[config.mk]
export PLATFORM = asap7
export DESIGN_NAME = vga_text_renderer_flat
export DESIGN_NICKNAME = d
export VERILOG_FILES = /design/src/rtl/vga_text_pkg.sv /design/src/rtl/vga_text_renderer_if.sv /design/src/rtl/text_palette.sv /design/src/rtl/vga_text_renderer.sv /design/src/flat_wrapper.sv
export SDC_FILE = /design/constraint.sdc
export NUM_CORES = 1
export LEC_CHECK = 0
export BUFFER_PORTS_ARGS = -buffer_cell BUFx2_ASAP7_75t_R
export CAP_MARGIN = 20
export CORE_UTILIZATION = 30
export CORNER = BC
export CTS_CLUSTER_DIAMETER = 5
export DETAILED_ROUTE_END_ITERATION = 16
export PLACE_DENSITY = 0.54
export SYNTH_ARGS = -nofsm -noshare
export SYNTH_HDL_FRONTEND = slang
export SYNTH_HIERARCHICAL = 1
export SYNTH_MINIMUM_KEEP_SIZE = 0
export SYNTH_SLANG_ARGS = --single-unit
[constraint.sdc]
# times in ps, capacitances in fF
create_clock -name CLK_PIXEL -period 370 [get_ports CLK_PIXEL]
set_clock_uncertainty 10 [all_clocks]
set_input_delay 18.5 -clock CLK_PIXEL [delete_from_list [all_inputs] [get_ports CLK_PIXEL]]
set_output_delay 18.5 -clock CLK_PIXEL [all_outputs]
set_load 5 [all_outputs]
[src/rtl/vga_text_pkg.sv]
// rtl/vga_text_pkg.sv - shared constants, VRAM word layout, stage records and palette for the text renderer
package vga_text_pkg;
    localparam int COLS    = 100;
    localparam int ROWS    = 75;
    localparam int LATENCY = 4;

    // VRAM word: [7:0] char code, [11:8] fg index, [15:12] bg index
    localparam int CHAR_LSB = 0;
    localparam int CHAR_W   = 8;
    localparam int FG_LSB   = 8;
    localparam int BG_LSB   = 12;
    localparam int IDX_W    = 4;

    // CGA-style palette, entry 0 in the low 12 bits
    localparam logic [15:0][11:0] PALETTE = {
        12'hFFF, 12'hFF5, 12'hF5F, 12'hF55, 12'h5FF, 12'h5F5, 12'h55F, 12'h555,
        12'hAAA, 12'hA50, 12'hA0A, 12'hA00, 12'h0AA, 12'h0A0, 12'h00A, 12'h000
    };

    // cursor/pixel info carried from the coordinate stage to the VRAM-sample stage
    typedef struct packed {
        logic       hit;
        logic [2:0] px;
        logic [2:0] py;
    } carry_t;

    typedef struct packed {
        logic [12:0] vram_addr;
        carry_t      c;
    } fetch_t;

    // colour selection info carried to the final stage
    typedef struct packed {
        logic [IDX_W-1:0] fg;
        logic [IDX_W-1:0] bg;
        logic             hit;
        logic [2:0]       px;
    } shade_t;

    typedef struct packed {
        logic [10:0] font_addr;
        shade_t      sh;
    } glyph_t;

    // row*cols as a sum of shifted copies of row, one per set bit of cols;
    // for 100 this is (row<<6)+(row<<5)+(row<<2)
    function automatic logic [12:0] times_cols(input logic [7:0] row, input int cols);
        logic [12:0] acc;
        acc = '0;
        for (int i = 0; i < 7; i++) begin
            if (cols[i]) begin
                acc = acc + (13'(row) << i);
            end
        end
        return acc;
    endfunction
endpackage

[src/rtl/vga_text_renderer_if.sv]
// rtl/vga_text_renderer_if.sv - VRAM and font ROM read bus between renderer (master) and memories (slave)
interface vga_text_renderer_if;
    logic [12:0] VRAM_ADDR;
    logic [15:0] VRAM_DATA;
    logic [10:0] FONT_ADDR;
    logic [7:0]  FONT_DATA;

    modport master (output VRAM_ADDR, output FONT_ADDR, input VRAM_DATA, input FONT_DATA);
    modport slave  (input VRAM_ADDR, input FONT_ADDR, output VRAM_DATA, output FONT_DATA);
endinterface

[src/rtl/text_palette.sv]
// rtl/text_palette.sv - combinational 4-bit colour index to 12-bit RGB lookup
// Ports: idx (palette index in), rgb ({R,G,B} out, 4 bits each).
module text_palette
    import vga_text_pkg::*;
(
    input  logic [IDX_W-1:0] idx,
    output logic [11:0]      rgb
);
    assign rgb = PALETTE[idx];
endmodule

[src/rtl/vga_text_renderer.sv]
// rtl/vga_text_renderer.sv - 100x75 cell, 8x8 glyph text renderer with palette and blinking cursor
// Ports: CLK_PIXEL/RESET_N (clock, async active-low reset); SCREEN_X/Y coordinates;
//        HS_IN/VS_IN/DE_IN timing (one cycle behind coordinates); CURSOR_X/Y/EN;
//        mem (VRAM and font ROM read bus, master side); R/G/B/HS/VS aligned outputs.
module vga_text_renderer #(
    parameter int COLS      = vga_text_pkg::COLS,
    parameter int ROWS      = vga_text_pkg::ROWS,
    parameter int BLINK_BIT = 4
) (
    input  logic                        CLK_PIXEL,
    input  logic                        RESET_N,
    input  logic [10:0]                 SCREEN_X,
    input  logic [10:0]                 SCREEN_Y,
    input  logic                        HS_IN,
    input  logic                        VS_IN,
    input  logic                        DE_IN,
    input  logic [6:0]                  CURSOR_X,
    input  logic [6:0]                  CURSOR_Y,
    input  logic                        CURSOR_EN,
    vga_text_renderer_if.master         mem,
    output logic [3:0]                  R,
    output logic [3:0]                  G,
    output logic [3:0]                  B,
    output logic                        HS,
    output logic                        VS
);
    import vga_text_pkg::*;

    logic [7:0]  col;
    logic [7:0]  row;
    logic        in_range;
    logic        glyph_bit;
    logic        swap;
    logic [IDX_W-1:0] pal_idx;
    logic [11:0] pal_rgb;

    fetch_t s1_q, s1_d;     // after coordinate edge
    carry_t s2_q, s2_d;     // while VRAM read is in flight
    glyph_t s3_q, s3_d;     // after VRAM sample
    shade_t s4_q, s4_d;     // while font read is in flight
    logic [11:0] rgb_q, rgb_d;
    // syncs enter one cycle late, so LATENCY flops realign them with RGB;
    // DE only needs to reach the colour mux, one flop earlier
    logic [LATENCY-1:0] hs_pipe_q, hs_pipe_d;
    logic [LATENCY-1:0] vs_pipe_q, vs_pipe_d;
    logic [LATENCY-2:0] de_pipe_q, de_pipe_d;
    logic [4:0]  frame_q, frame_d;

    text_palette u_palette (
        .idx (pal_idx),
        .rgb (pal_rgb)
    );

    always_comb begin
        col      = SCREEN_X[10:3];
        row      = SCREEN_Y[10:3];
        in_range = (int'(col) < COLS) && (int'(row) < ROWS);

        s1_d.vram_addr = in_range ? (times_cols(row, COLS) + 13'(col)) : 13'd0;
        s1_d.c.hit     = in_range & CURSOR_EN & (col == {1'b0, CURSOR_X}) & (row == {1'b0, CURSOR_Y});
        s1_d.c.px      = SCREEN_X[2:0];
        s1_d.c.py      = SCREEN_Y[2:0];

        s2_d = s1_q.c;

        s3_d.font_addr = {mem.VRAM_DATA[CHAR_LSB +: CHAR_W], s2_q.py};
        s3_d.sh.fg     = mem.VRAM_DATA[FG_LSB +: IDX_W];
        s3_d.sh.bg     = mem.VRAM_DATA[BG_LSB +: IDX_W];
        s3_d.sh.hit    = s2_q.hit;
        s3_d.sh.px     = s2_q.px;

        s4_d = s3_q.sh;

        // cursor blink inverts the glyph bit, i.e. swaps fg and bg
        glyph_bit = mem.FONT_DATA[3'd7 - s4_q.px];
        swap      = s4_q.hit & frame_q[BLINK_BIT];
        pal_idx   = (glyph_bit ^ swap) ? s4_q.fg : s4_q.bg;
        rgb_d     = de_pipe_q[LATENCY-2] ? pal_rgb : 12'h000;

        hs_pipe_d = {hs_pipe_q[LATENCY-2:0], HS_IN};
        vs_pipe_d = {vs_pipe_q[LATENCY-2:0], VS_IN};
        de_pipe_d = {de_pipe_q[LATENCY-3:0], DE_IN};

        // vs_pipe_q[0] is last cycle's VS_IN, giving a registered rising-edge detect
        frame_d = frame_q + ((VS_IN & ~vs_pipe_q[0]) ? 5'd1 : 5'd0);
    end

    always_ff @(posedge CLK_PIXEL or negedge RESET_N) begin
        if (!RESET_N) begin
            s1_q      <= '0;
            s2_q      <= '0;
            s3_q      <= '0;
            s4_q      <= '0;
            rgb_q     <= '0;
            hs_pipe_q <= '0;
            vs_pipe_q <= '0;
            de_pipe_q <= '0;
            frame_q   <= '0;
        end else begin
            s1_q      <= s1_d;
            s2_q      <= s2_d;
            s3_q      <= s3_d;
            s4_q      <= s4_d;
            rgb_q     <= rgb_d;
            hs_pipe_q <= hs_pipe_d;
            vs_pipe_q <= vs_pipe_d;
            de_pipe_q <= de_pipe_d;
            frame_q   <= frame_d;
        end
    end

    assign mem.VRAM_ADDR = s1_q.vram_addr;
    assign mem.FONT_ADDR = s3_q.font_addr;
    assign {R, G, B}     = rgb_q;
    assign HS            = hs_pipe_q[LATENCY-1];
    assign VS            = vs_pipe_q[LATENCY-1];
endmodule

[src/flat_wrapper.sv]
// flat-port wrapper written by rule: the top's interface ports become plain ports
module vga_text_renderer_flat import vga_text_pkg::*;
#(
    parameter int COLS      = vga_text_pkg::COLS,
    parameter int ROWS      = vga_text_pkg::ROWS,
    parameter int BLINK_BIT = 4
)
  (CLK_PIXEL, RESET_N, SCREEN_X, SCREEN_Y, HS_IN, VS_IN, DE_IN, CURSOR_X, CURSOR_Y, CURSOR_EN, R, G, B, HS, VS, mem_VRAM_ADDR, mem_FONT_ADDR, mem_VRAM_DATA, mem_FONT_DATA);
  vga_text_renderer_if mem_i ();
  input  logic CLK_PIXEL;
  input  logic RESET_N;
  input  logic [10:0] SCREEN_X;
  input  logic [10:0] SCREEN_Y;
  input  logic HS_IN;
  input  logic VS_IN;
  input  logic DE_IN;
  input  logic [6:0] CURSOR_X;
  input  logic [6:0] CURSOR_Y;
  input  logic CURSOR_EN;
  output logic [3:0] R;
  output logic [3:0] G;
  output logic [3:0] B;
  output logic HS;
  output logic VS;
  output wire logic [$bits(mem_i.VRAM_ADDR)-1:0] mem_VRAM_ADDR;
  output wire logic [$bits(mem_i.FONT_ADDR)-1:0] mem_FONT_ADDR;
  input wire logic [$bits(mem_i.VRAM_DATA)-1:0] mem_VRAM_DATA;
  input wire logic [$bits(mem_i.FONT_DATA)-1:0] mem_FONT_DATA;
  assign mem_VRAM_ADDR = mem_i.VRAM_ADDR;
  assign mem_FONT_ADDR = mem_i.FONT_ADDR;
  assign mem_i.VRAM_DATA = mem_VRAM_DATA;
  assign mem_i.FONT_DATA = mem_FONT_DATA;
  vga_text_renderer #(.COLS(COLS), .ROWS(ROWS), .BLINK_BIT(BLINK_BIT)) u_core (.CLK_PIXEL(CLK_PIXEL), .RESET_N(RESET_N), .SCREEN_X(SCREEN_X), .SCREEN_Y(SCREEN_Y), .HS_IN(HS_IN), .VS_IN(VS_IN), .DE_IN(DE_IN), .CURSOR_X(CURSOR_X), .CURSOR_Y(CURSOR_Y), .CURSOR_EN(CURSOR_EN), .mem(mem_i), .R(R), .G(G), .B(B), .HS(HS), .VS(VS));
endmodule
==> results_tabular.tex, run 1 <==
\begin{tabular}{lr}
\hline
Metric & Value \\
\hline
\multicolumn{2}{l}{\textbf{Synth}} \\
Dominant combinational cell family by area after synthesis & buffers and inverters \\
Adder and majority cell fraction of the synthesized area & roughly 4\% \\
Simple-gate share of the synthesized area & between 10\% and 20\% \\
Cell variety after synth & 37 \\
Sequential element share of the synthesized area & between 50\% and 60\% \\
Synthesized instance count & between 300 and 400 \\
Synth warnings & 34 \\
Number of register bits inferred by synthesis & 90 \\
Netlist Area Pre-Place & roughly 60 um2 \\
Area share of xor/xnor cells in the synthesized design & 9.91\% \\
Mean instance size in the synthesized netlist & 0.156 um2 \\
Synthesized-area fraction occupied by ao, oa, aoi and oai cells & under 10\% \\
\multicolumn{2}{l}{\textbf{Die}} \\
Number of placement rows & 52 \\
Ports placed on the boundary & approximately 100 \\
Die height & 16.4 um \\
Core Box Area & 201 um2 \\
Initial standard-cell utilization of the core & roughly 31\% \\
Die area & approximately 270 um2 \\
Width of the chip & $\sim$16 um \\
\multicolumn{2}{l}{\textbf{Cells and area}} \\
Total number of nets in the final design & 749 \\
Area added between synthesis and finish & 35.7\% \\
Share of post-route cells with drive strength above 1 & $\sim$49\% \\
Highest-count cells in the layout ignoring fill and taps & BUFx2\_ASAP7\_75t\_R (220), INVx1\_ASAP7\_75t\_R (100), DFFASRHQNx1\_ASAP7\_75t\_R (90), TIEHIx1\_ASAP7\_75t\_R (90), XNOR2x2\_ASAP7\_75t\_R (26) \\
Post-route non-filler standard cell count & slightly below 800 \\
Design area & roughly 84 um2 \\
Diodes inserted & 0 \\
Number of filler cells placed in the layout & 996 \\
Most frequent standard cell in the layout excluding fill and tap cells & BUFx2\_ASAP7\_75t\_R \\
\multicolumn{2}{l}{\textbf{Setup path}} \\
Crit-path leading delay family & adder cells \\
Standard cell with the maximum stage delay on the critical path & FAx1\_ASAP7\_75t\_R \\
Cell-by-cell trace of the critical path & BUFx2, INVx1, FAx1, INVx1, FAx1, OA22x2, AO22x1, AO22x1, XNOR2x1, AND2x2 \\
Arr. time, crit path & 316 ps \\
Worst setup path category & in2reg \\
Crit end category & flop \\
Worst Path Buf+Inv & 3 \\
Category of the worst setup path launch point & input pin \\
Top fanout value on the critical path & 8 \\
Required time worst endpoint & between 300 and 400 ps \\
Critical path's largest stage delay & 83 ps \\
\multicolumn{2}{l}{\textbf{Timing}} \\
Upper clock frequency limit & about 3400 MHz \\
Fin crit share & 78.5\% \\
Setup repair after global routing missed its margin & false \\
Final number of hold-violating endpoints & 3 \\
Count of endpoints failing setup in the final report & 0 \\
Max-slew headroom at the worst pin & between 30\% and 40\% \\
Shortest period the worst path allows & 290 ps \\
Max-slew violation total from the final report & 0 \\
Accumulated negative setup slack & 0 ps \\
Transition time of the tightest slew-check pin & around 200 ps \\
Setup ws final & around 80 ps \\
Smallest hold slack & -2.34 ps \\
\multicolumn{2}{l}{\textbf{Global route}} \\
Via count of the first global-routing pass & 4,074 \\
GRT overflow & 0 \\
Largest net degree at the start of global routing & between 50 and 60 \\
Overall global routing resource usage & $\sim$5.0\% \\
Wire length of the first global-routing pass & 1740 um \\
\multicolumn{2}{l}{\textbf{Placed design}} \\
Sum of net half-perimeters after detailed placement & between 700 and 800 um \\
Weighted congestion at the end of routability-driven global placement & $\sim$0.53 \\
Area post-placement & roughly 73 um2 \\
Worst-case setup slack after placement & roughly 30 ps \\
Placed cell count & 650 \\
Number of input and output port buffers inserted & between 100 and 150 \\
\multicolumn{2}{l}{\textbf{Pwr}} \\
Power density normalized to cell area & between 9000 and 10,000 nW/um2 \\
Leakage & between 30 and 40 nW \\
Worst-case vdd ir drop & roughly 2700 uV \\
\multicolumn{2}{l}{\textbf{Clocking}} \\
Cts bufs inserted & 9 \\
Number of H-tree levels & 3 \\
Worst skew pair latency & a little under 50 ps \\
TritonCTS clock tree & done \\
Clk Tree Root Cell & BUFx4\_ASAP7\_75t\_R \\
Setup bufs post-CTS & 0 \\
CTS Buffer Depth & 2 \\
Clock Sinks & 90 \\
Clock transition time at the flip-flop clock pins of the worst setup and hold paths & 22 ps \\
\multicolumn{2}{l}{\textbf{Run}} \\
Count of maximum capacitance violations & 0 \\
\multicolumn{2}{l}{\textbf{Drt}} \\
Detail-routed net length per standard cell & between 1 and 1.5 um \\
Total number of vias & a little under 4,000 \\
Number of nets with antenna violations after detailed routing & 0 \\
1st-iter DRT viols & 72 \\
Vias per std cell & 4.94 \\
Final WL & between 1000 and 1500 um \\
DRC & 0 \\
First-pass DRT Iterations & 3 \\
\multicolumn{2}{l}{\textbf{Hold path}} \\
Min-Delay Path Class & in2async \\
\multicolumn{2}{l}{\textbf{Status}} \\
Failing checks & hold timing \\
Run status & finished, violations left \\
\hline
\end{tabular}
worst paths after layout:
check,start,end,slack [ps],cells after the start
worst max-delay path,SCREEN_Y[4],u_core/mem.VRAM_ADDR[10],80,10
worst min-delay path,RESET_N,u_core/vs_pipe_q[3],-2,2
worst max register to register,u_core/s4_q[1],u_core/rgb_q[7],112,8
worst min register to register,u_core/s3_q[4],u_core/s4_q[4],18,1
max in group asynchronous,RESET_N,u_core/s1_q[5],261,3
min in group CLK_PIXEL,SCREEN_Y[2],u_core/s1_q[2],3,5
registers in the layout, summed over array words and instances, names as in the netlist:
name                  count
u_core/s4_q              12
u_core/mem.FONT_ADDR     11
u_core/frame_q            5
u_core/s3_q              12
u_core/s1_q               7
u_core/hs_pipe_q          4
u_core/de_pipe_q          3
u_core/s2_q               7
u_core/vs_pipe_q          4
u_core/mem.VRAM_ADDR     13
u_core/rgb_q             12
through the flow:
| step | utilization [%] | hold slack (ps) | total power (W) |
|---|---|---|---|
| 2_1_floorplan | - | -8.40 | 0.000536 |
| 3_3_place_gp | 36.4 | 9.60 | 0.000573 |
| 3_5_place_dp | 36.4 | 9.64 | 0.000575 |
| 4_1_cts | 41.7 | 0.0177 | 0.000833 |
| 5_1_grt | 41.7 | 0.0553 | 0.000856 |
| 6_report | 41.7 | -2.34 | 0.000823 |
report_power, final:
part / switching (W) / leakage (nW) / internal [W]
clock: 0.000140 / 1.45 / 0.0000917
combinational: 0.000121 / 27.5 / 0.000139
sequential: 0.0000169 / 10.3 / 0.000314
total: 0.000278 / 39.2 / 0.000545
Yosys cell counts, drive strengths merged:
master / instances / share of area [%]
OA31: 1 / 0.35
OR3: 5 / 0.71
BUF: 42 / 5.3
AND4: 6 / 0.99
AND2: 23 / 3.3
DFFASRHQN: 90 / 55
MAJ: 5 / 1.1
OAI21: 2 / 0.38
OA211: 5 / 0.94
INV: 103 / 7.4
XOR2: 10 / 2.6
OA21: 6 / 0.99
AND3: 10 / 1.5
AND5: 1 / 0.47
XNOR2: 28 / 7.3
OR5: 1 / 0.19
AO22: 2 / 0.42
AO21: 5 / 0.71
OAI22: 1 / 0.24
AOI21: 7 / 1.3
NOR2: 10 / 1.4
FA: 9 / 3.0
OR2: 4 / 0.57
AO32: 2 / 0.38
NAND2: 9 / 1.4
OR4: 2 / 0.35
OA22: 2 / 0.47
AO31: 2 / 0.76
TIEHI: 1 / 0.071
AOI211: 1 / 0.28
area by class of cell:
class,instances,area [um2],share of cell area (%)
timing repair buffer,221,16.2,19.3
sequential,90,34.1,40.7
tap,104,3.03,3.62
clock buffer,10,1.15,1.37
clock inverter,6,1.09,1.30
multi-input combinational,159,19.8,23.6
tie,90,3.94,4.69
inverter,103,4.56,5.44
worst register-to-register path, stage delays in order, from the launching register on:
cell                     delay, ps
DFFASRHQNx1_ASAP7_75t_R         64
NAND2x1_ASAP7_75t_R              9
OA211x2_ASAP7_75t_R             27
OA21x2_ASAP7_75t_R              20
OR4x2_ASAP7_75t_R               40
AND3x2_ASAP7_75t_R              18
AOI21x1_ASAP7_75t_R             19
OA31x2_ASAP7_75t_R              26
AND2x2_ASAP7_75t_R              14
cells by family (layout without fill, tap and decap cells):
family	Yosys count	after routing
xor+xnor	38	38
flops	90	90
other cells	1	90
compound gates	36	36
buf+inv	145	340
fa+ha+maj	14	14
simple gates	71	71
metal layers:
metal  vias up  wire [um]  global-route usage [%]
M3         153        549                    11.2
M6           0          0                       0
M1        1587          -                       -
M7           -          0                       0
M5           0         45                    2.21
M4          55         95                    2.29
M2        2070        330                    8.86
what timing repair did:
item	in CTS	in global routing
hold buffers	116	1
endpoints found under the hold margin	71	1
gates resized for setup	0	0
endpoints found under the setup margin	0	0
Power figures use the tool's default switching activity.
==> run 2: changes to the inputs <==
==> constraint.sdc (replaced) <==
# times in ps, capacitances in fF
create_clock -name CLK_PIXEL -period 290 [get_ports CLK_PIXEL]
set_clock_uncertainty 10 [all_clocks]
set_input_delay 14.5 -clock CLK_PIXEL [delete_from_list [all_inputs] [get_ports CLK_PIXEL]]
set_output_delay 14.5 -clock CLK_PIXEL [all_outputs]
set_load 5 [all_outputs]
==> run 2 against run 1 <==
  * The flow now finishes without violations
  * Hold slack improved by 4.3 ps
  * Die area is the same
  * Non-clock buffer count grew 45
  * Largest cell class unchanged
==> results_tabular.tex, run 2 (synthesis gave the netlist of run 1 again) <==
\begin{tabular}{lr}
\hline
Metric & Value \\
\hline
\multicolumn{2}{l}{\textbf{Drt}} \\
Total number of vias & 4,105 (+6.2\%) \\
Final WL & 1080 um (+5.4\%) \\
Number of nets with antenna violations after detailed routing & 0 (unchanged) \\
First-pass DRT Iterations & 2 (-1) \\
1st-iter DRT viols & 50 (-31\%) \\
Vias per std cell & 4.96 (+0.44\%) \\
DRC & 0 (unchanged) \\
Detail-routed net length per standard cell & 1.30 um (-0.34\%) \\
\multicolumn{2}{l}{\textbf{Hold path}} \\
Min-Delay Path Class & in2reg \\
Worst-case hold path end point & u\_core/mem.VRAM\_ADDR[4] \\
Hold path startpoint & SCREEN\_Y[4] \\
Worst hold path cell count & 5 \\
\multicolumn{2}{l}{\textbf{Timing}} \\
Accumulated negative setup slack & 0 ps (unchanged) \\
Setup repair after global routing missed its margin & false \\
Shortest period the worst path allows & roughly 260 ps \\
Max-slew violation total from the final report & 0 (unchanged) \\
Upper clock frequency limit & slightly below 4000 MHz \\
Max-slew headroom at the worst pin & 69.1\% (+31 points) \\
Final number of hold-violating endpoints & 0 (-3) \\
Fin crit share & 89.6\% \\
Count of endpoints failing setup in the final report & 0 (unchanged) \\
Transition time of the tightest slew-check pin & 98.8 ps (-98.6 ps) \\
\multicolumn{2}{l}{\textbf{Cells and area}} \\
Total number of nets in the final design & 794 (+6.0\%) \\
Final design utilization & 43.5\% (+1.8 points) \\
Number of filler cells placed in the layout & 980 (-1.6\%) \\
Highest-count cells in the layout ignoring fill and taps & BUFx2\_ASAP7\_75t\_R (248), INVx1\_ASAP7\_75t\_R (100), DFFASRHQNx1\_ASAP7\_75t\_R (90), TIEHIx1\_ASAP7\_75t\_R (90), XNOR2x2\_ASAP7\_75t\_R (26) \\
Most frequent standard cell in the layout excluding fill and tap cells & BUFx2\_ASAP7\_75t\_R \\
Area added between synthesis and finish & 41.6\% \\
Design area & 87.5 um2 (+4.3\%) \\
Share of post-route cells with drive strength above 1 & 51.9\% (+3.2 points) \\
Max reg flops & 13 (unchanged) \\
Diodes inserted & 0 (unchanged) \\
\multicolumn{2}{l}{\textbf{Placed design}} \\
Area post-placement & 74.6 um2 (+2.0\%) \\
Sum of net half-perimeters after detailed placement & 802 um (+3.9\%) \\
Weighted congestion at the end of routability-driven global placement & 0.519 (-1.3\%) \\
Number of input and output port buffers inserted & 103 (unchanged) \\
\multicolumn{2}{l}{\textbf{Clocking}} \\
Gates resized, CTS repair & 0 (unchanged) \\
Clock Sinks & 90 (unchanged) \\
Worst skew pair latency & 49 ps (about the same) \\
Setup bufs post-CTS & 0 (unchanged) \\
CTS Buffer Depth & 2 (unchanged) \\
Clock transition time at the flip-flop clock pins of the worst setup and hold paths & 24 ps (+2 ps) \\
Clk Tree Root Cell & BUFx4\_ASAP7\_75t\_R \\
TritonCTS clock tree & done \\
Number of H-tree levels & 3 (unchanged) \\
Cts bufs inserted & 9 (unchanged) \\
\multicolumn{2}{l}{\textbf{Setup path}} \\
Top fanout value on the critical path & 8 (unchanged) \\
Slack of the worst reg-to-reg path & 30 ps (-81 ps) \\
Standard cell with the maximum stage delay on the critical path & DFFASRHQNx1\_ASAP7\_75t\_R \\
Worst Path Buf+Inv & 1 (-2) \\
Crit end category & flop \\
Start point of the critical path & u\_core/s4\_q[1] \\
Cell-by-cell trace of the critical path & NAND2x1, OA211x2, OA21x2, OR4x2, NAND2x2, AOI21x1, INVx2, OA31x2, AND2x2 \\
Reg2Reg Capture Point & u\_core/rgb\_q[7] \\
Crit-path leading delay family & compound AO/OA/AOI/OAI gates \\
Arr. time, crit path & 286 ps (-30 ps) \\
Length in cells of the worst reg-to-reg path & 9 (+1) \\
Required time worst endpoint & 316 ps (-79 ps) \\
Category of the worst setup path launch point & flop \\
Critical path's largest stage delay & 64 ps (-19 ps) \\
Worst setup path category & reg2reg \\
Worst R2R Start & u\_core/s4\_q[1] \\
\multicolumn{2}{l}{\textbf{Pwr}} \\
Power density normalized to cell area & 12,200 nW/um2 (+24\%) \\
Total power of the final layout & 0.00107 W (+30\%) \\
Leakage & 41.6 nW (+5.9\%) \\
Worst-case vdd ir drop & 3050 uV (+12\%) \\
\multicolumn{2}{l}{\textbf{Global route}} \\
GRT overflow & 0 (unchanged) \\
Overall global routing resource usage & 5.31\% (+0.27 points) \\
Via count of the first global-routing pass & 4,301 (+5.6\%) \\
Largest net degree at the start of global routing & 66 (+16\%) \\
Wire length of the first global-routing pass & 1830 um (+5.0\%) \\
\multicolumn{2}{l}{\textbf{Die}} \\
Ports placed on the boundary & 104 (unchanged) \\
Die height & 16.4 um (unchanged) \\
Number of placement rows & 52 (unchanged) \\
Core Box Area & 201 um2 (unchanged) \\
Initial standard-cell utilization of the core & 30.8\% (unchanged) \\
Width of the chip & 16.4 um (unchanged) \\
Die area & 267 um2 (unchanged) \\
\multicolumn{2}{l}{\textbf{Status}} \\
Run status & finished clean \\
\multicolumn{2}{l}{\textbf{Run}} \\
Count of maximum capacitance violations & 0 (unchanged) \\
\hline
\end{tabular}
==> run 2: what timing repair did <==
item / 4_1_cts / 5_1_grt
hold buffers: 137 / 8
hold endpoints to repair: 60 / 4
setup endpoints to repair: 0 / 0
==> run 2: final cells by class <==
cell class                 instances  area, um2  area share [%]
multi-input combinational        159       19.8            22.6
clock inverter                     7       1.41            1.62
tie                               90       3.94            4.50
inverter                         103       4.56            5.22
sequential                        90       34.1            39.0
timing repair buffer             266       19.7            22.5
clock buffer                       9      0.919            1.05
tap                              104       3.03            3.47
==> run 2: per-stage QoR <==
stage	hold slack (ps)	cells	worst slack, ps
final	1.93	828	30.0
after global routing	0.436	828	24.2
after CTS	-25.2	820	30.0
after detailed placement	5.63	667	-6.58
after global placement	5.59	667	-2.17
after floorplan	-12.4	484	18.4
==> run 2: power breakdown <==
group	total (W)	switching, W	internal [W]
combinational	0.000358	0.000161	0.000197
clock	0.000289	0.000190	0.0000989
sequential	0.000422	0.0000220	0.000400
total	0.00107	0.000373	0.000695
==> run 2: per-layer routing <==
layer	global-route usage, %	routed length, um	vias to the layer above	share of wire [%]
M1	-	-	1674	-
M3	12.1	588	168	55
M7	0	0	-	0
M6	0	0	0	0
M5	2.31	49	0	4.6
M2	9.20	341	2206	32
M4	2.20	97	57	9.0
==> run 2: how the worst max path moves through the flow <==
stage / slack [ps] / depth (start not counted) / to
final: 30 / 9 / u_core/rgb_q[7]
after detailed placement: -7 / 13 / u_core/mem.VRAM_ADDR[11]
after global routing: 24 / 8 / u_core/rgb_q[5]
after CTS: 30 / 8 / u_core/rgb_q[5]
after global placement: -2 / 13 / u_core/mem.VRAM_ADDR[11]
after floorplan: 18 / 12 / u_core/mem.VRAM_ADDR[11]
==> run 2: worst register-to-register path: stages (launching register included) <==
cell and delay, ps:
DFFASRHQNx1_ASAP7_75t_R 64, NAND2x1_ASAP7_75t_R 10, OA211x2_ASAP7_75t_R 27, OA21x2_ASAP7_75t_R 19
OR4x2_ASAP7_75t_R 40, NAND2x2_ASAP7_75t_R 19, AOI21x1_ASAP7_75t_R 17, INVx2_ASAP7_75t_R 8
OA31x2_ASAP7_75t_R 20, AND2x2_ASAP7_75t_R 14
==> run 3: changes to the inputs <==
--- a/config.mk
+++ b/config.mk
@@ -7,6 +7,7 @@
 export LEC_CHECK = 0
 export BUFFER_PORTS_ARGS = -buffer_cell BUFx2_ASAP7_75t_R
 export CAP_MARGIN = 20
+export CORE_ASPECT_RATIO = 0.5
 export CORE_UTILIZATION = 30
 export CORNER = BC
 export CTS_CLUSTER_DIAMETER = 5
==> run 3 against run 2 <==
  * The run now ends with hold timing unresolved
  * Design area down 1.6%
  * Combinational power down 1%
  * Flip-flop and latch count did not move
  * Critical path type unchanged
  * Utilization shrank 1.0 points
  * Critical endpoint unchanged
  * Worst setup slack gained 1.4 ps
  * Global-route usage down 0.34 points
  * Sequential share of layout area is 0.65 points higher
  * Sequential power barely moved
  * Cell count is 4.0% lower
==> results_tabular.tex, run 3 (synthesis gave the netlist of run 1 again) <==
\begin{tabular}{lr}
\hline
Metric & Value \\
\hline
\multicolumn{2}{l}{\textbf{Timing}} \\
Final number of hold-violating endpoints & 3 (+3) \\
Count of endpoints failing setup in the final report & 0 (unchanged) \\
Smallest hold slack & -5.86 ps (-7.79 ps) \\
Setup repair after global routing missed its margin & false \\
Shortest period the worst path allows & 259 ps (-1.37 ps) \\
Accumulated negative setup slack & 0 ps (unchanged) \\
Setup ws final & 31.4 ps (+1.37 ps) \\
Transition time of the tightest slew-check pin & 237 ps (+138 ps) \\
Max-slew headroom at the worst pin & 25.9\% (-43 points) \\
Max-slew violation total from the final report & 0 (unchanged) \\
Fin crit share & 89.2\% (-0.47 points) \\
Upper clock frequency limit & 3870 MHz (+0.53\%) \\
\multicolumn{2}{l}{\textbf{Drt}} \\
Total number of vias & 4,006 (-2.4\%) \\
Vias per std cell & 5.04 (+1.6\%) \\
Number of nets with antenna violations after detailed routing & 0 (unchanged) \\
First-pass DRT Iterations & 2 (unchanged) \\
Final WL & 1030 um (-3.9\%) \\
Detail-routed net length per standard cell & 1.30 um (about the same) \\
DRC & 0 (unchanged) \\
1st-iter DRT viols & 66 (+32\%) \\
\multicolumn{2}{l}{\textbf{Cells and area}} \\
Register cell area after layout & 34.1 um2 (unchanged) \\
Max reg flops & 13 (unchanged) \\
Post-route non-filler standard cell count & 795 (-4.0\%) \\
Most frequent standard cell in the layout excluding fill and tap cells & BUFx2\_ASAP7\_75t\_R \\
Area used by multi-input combinational logic & 19.8 um2 (unchanged) \\
Diodes inserted & 0 (unchanged) \\
Design area & 86.0 um2 (-1.6\%) \\
Area added between synthesis and finish & 39.2\% \\
Share of post-route cells with drive strength above 1 & 51.7\% (-0.20 points) \\
Total number of nets in the final design & 791 (-0.38\%) \\
Number of filler cells placed in the layout & 1,012 (+3.3\%) \\
Highest-count cells in the layout ignoring fill and taps & BUFx2\_ASAP7\_75t\_R (247), INVx1\_ASAP7\_75t\_R (100), DFFASRHQNx1\_ASAP7\_75t\_R (90), TIEHIx1\_ASAP7\_75t\_R (90), XNOR2x2\_ASAP7\_75t\_R (26) \\
\multicolumn{2}{l}{\textbf{Placed design}} \\
Sum of net half-perimeters after detailed placement & 741 um (-7.5\%) \\
Worst-case setup slack after placement & -8.86 ps (-2.27 ps) \\
Area post-placement & 73.6 um2 (-1.3\%) \\
Weighted congestion at the end of routability-driven global placement & 0.508 (-2.2\%) \\
Placed cell count & 636 (-4.6\%) \\
Number of input and output port buffers inserted & 103 (unchanged) \\
\multicolumn{2}{l}{\textbf{Clocking}} \\
Clock transition time at the flip-flop clock pins of the worst setup and hold paths & 21 ps (-3 ps) \\
Number of H-tree levels & 3 (unchanged) \\
Worst skew pair latency & 48 ps (about the same) \\
Clk Tree Root Cell & BUFx4\_ASAP7\_75t\_R \\
Clock Sinks & 90 (unchanged) \\
Cts bufs inserted & 9 (unchanged) \\
CTS Buffer Depth & 2 (unchanged) \\
Cts hold-fix bufs & 133 (-2.9\%) \\
Setup bufs post-CTS & 0 (unchanged) \\
TritonCTS clock tree & done \\
Gates resized, CTS repair & 0 (unchanged) \\
\multicolumn{2}{l}{\textbf{Global route}} \\
M3 track demand over resource in global routing & 10.9\% (-1.1 points) \\
Global Route M2 Usage & 8.91\% (-0.29 points) \\
GR M4 Demand/Resource & 2.22\% (+0.025 points) \\
Via count of the first global-routing pass & 4,197 (-2.4\%) \\
GRT overflow & 0 (unchanged) \\
Largest net degree at the start of global routing & 90 (+36\%) \\
Wire length of the first global-routing pass & 1750 um (-4.1\%) \\
Overall global routing resource usage & 4.97\% (-0.34 points) \\
Most congested layer reported by global routing & M3 \\
\multicolumn{2}{l}{\textbf{Status}} \\
Run status & finished, violations left \\
Failing checks & hold timing \\
\multicolumn{2}{l}{\textbf{Pwr}} \\
Power density normalized to cell area & 12,400 nW/um2 (+1.7\%) \\
Leakage & 41.4 nW (-0.39\%) \\
Worst-case vdd ir drop & 3740 uV (+23\%) \\
\multicolumn{2}{l}{\textbf{Hold path}} \\
Min-Delay Path Class & in2async \\
\multicolumn{2}{l}{\textbf{Setup path}} \\
Crit end category & flop \\
Worst setup path category & reg2reg \\
Required time worst endpoint & 316 ps (about the same) \\
Category of the worst setup path launch point & flop \\
Arr. time, crit path & 285 ps (-2 ps) \\
Top fanout value on the critical path & 8 (unchanged) \\
\multicolumn{2}{l}{\textbf{Die}} \\
Die area & 271 um2 (+1.3\%) \\
Ports placed on the boundary & 104 (unchanged) \\
Core Box Area & 202 um2 (+0.69\%) \\
Die height & 12.1 um (-26\%) \\
Number of placement rows & 37 (-29\%) \\
Width of the chip & 22.3 um (+36\%) \\
Initial standard-cell utilization of the core & 30.5\% (-0.21 points) \\
\multicolumn{2}{l}{\textbf{Run}} \\
Count of maximum capacitance violations & 0 (unchanged) \\
\hline
\end{tabular}
-- run 3: changes by cell type in the layout (fill, tap and decap cells not counted), sizes merged --
cell,previous run,this run
CKINVDC,3,1
INV,107,106
-- run 3: worst paths after layout --
check | from | end | slack (ps) | depth (start not counted)
max in group asynchronous | RESET_N | u_core/mem.VRAM_ADDR[9] | 197 | 5
worst min register to register | u_core/s3_q[3] | u_core/s4_q[3] | 18 | 1
worst max register to register | u_core/s4_q[1] | u_core/rgb_q[7] | 31 | 9
worst max-delay path | u_core/s4_q[1] | u_core/rgb_q[7] | 31 | 9
worst min-delay path | RESET_N | u_core/mem.FONT_ADDR[9] | -6 | 5
min in group CLK_PIXEL | CURSOR_EN | u_core/s1_q[6] | 4 | 5
-- run 3: metrics by stage --
stage / util, % / total power [W]
floorplan: - / 0.000684
global placement: 36.4 / 0.000746
detailed placement: 36.4 / 0.000748
CTS: 42.2 / 0.00108
global route: 42.5 / 0.00111
finish: 42.5 / 0.00107
-- run 3: layout make-up --
type,instances,area share (%)
Multi-Input combinational cell,159,23.0
Clock inverter,4,0.695
Clock buffer,12,1.63
Tie cell,90,4.58
Inverter,103,5.30
Timing Repair Buffer,263,22.6
Tap cell,74,2.51
Sequential cell,90,39.7
-- run 3: layer usage --
layer | up-vias | wire length (um)
M1 | 1668 | -
M2 | 2117 | 350
M3 | 148 | 552
M4 | 73 | 65
M5 | 0 | 65
M6 | 0 | 0
M7 | - | 0
-- run 3: critical path, stage by stage (launching register included) --
cell	delay, ps
DFFASRHQNx1_ASAP7_75t_R	64
NAND2x1_ASAP7_75t_R	9
OA211x2_ASAP7_75t_R	27
OA21x2_ASAP7_75t_R	19
OR4x2_ASAP7_75t_R	39
NAND2x2_ASAP7_75t_R	18
AOI21x1_ASAP7_75t_R	16
INVx2_ASAP7_75t_R	8
OA31x2_ASAP7_75t_R	21
AND2x2_ASAP7_75t_R	14
-- run 3: where the power goes --
group | switching [W] | leakage, nW | internal (W)
clock network | 0.000165 | 1.41 | 0.000128
logic | 0.000159 | 29.7 | 0.000195
registers | 0.0000213 | 10.3 | 0.000401
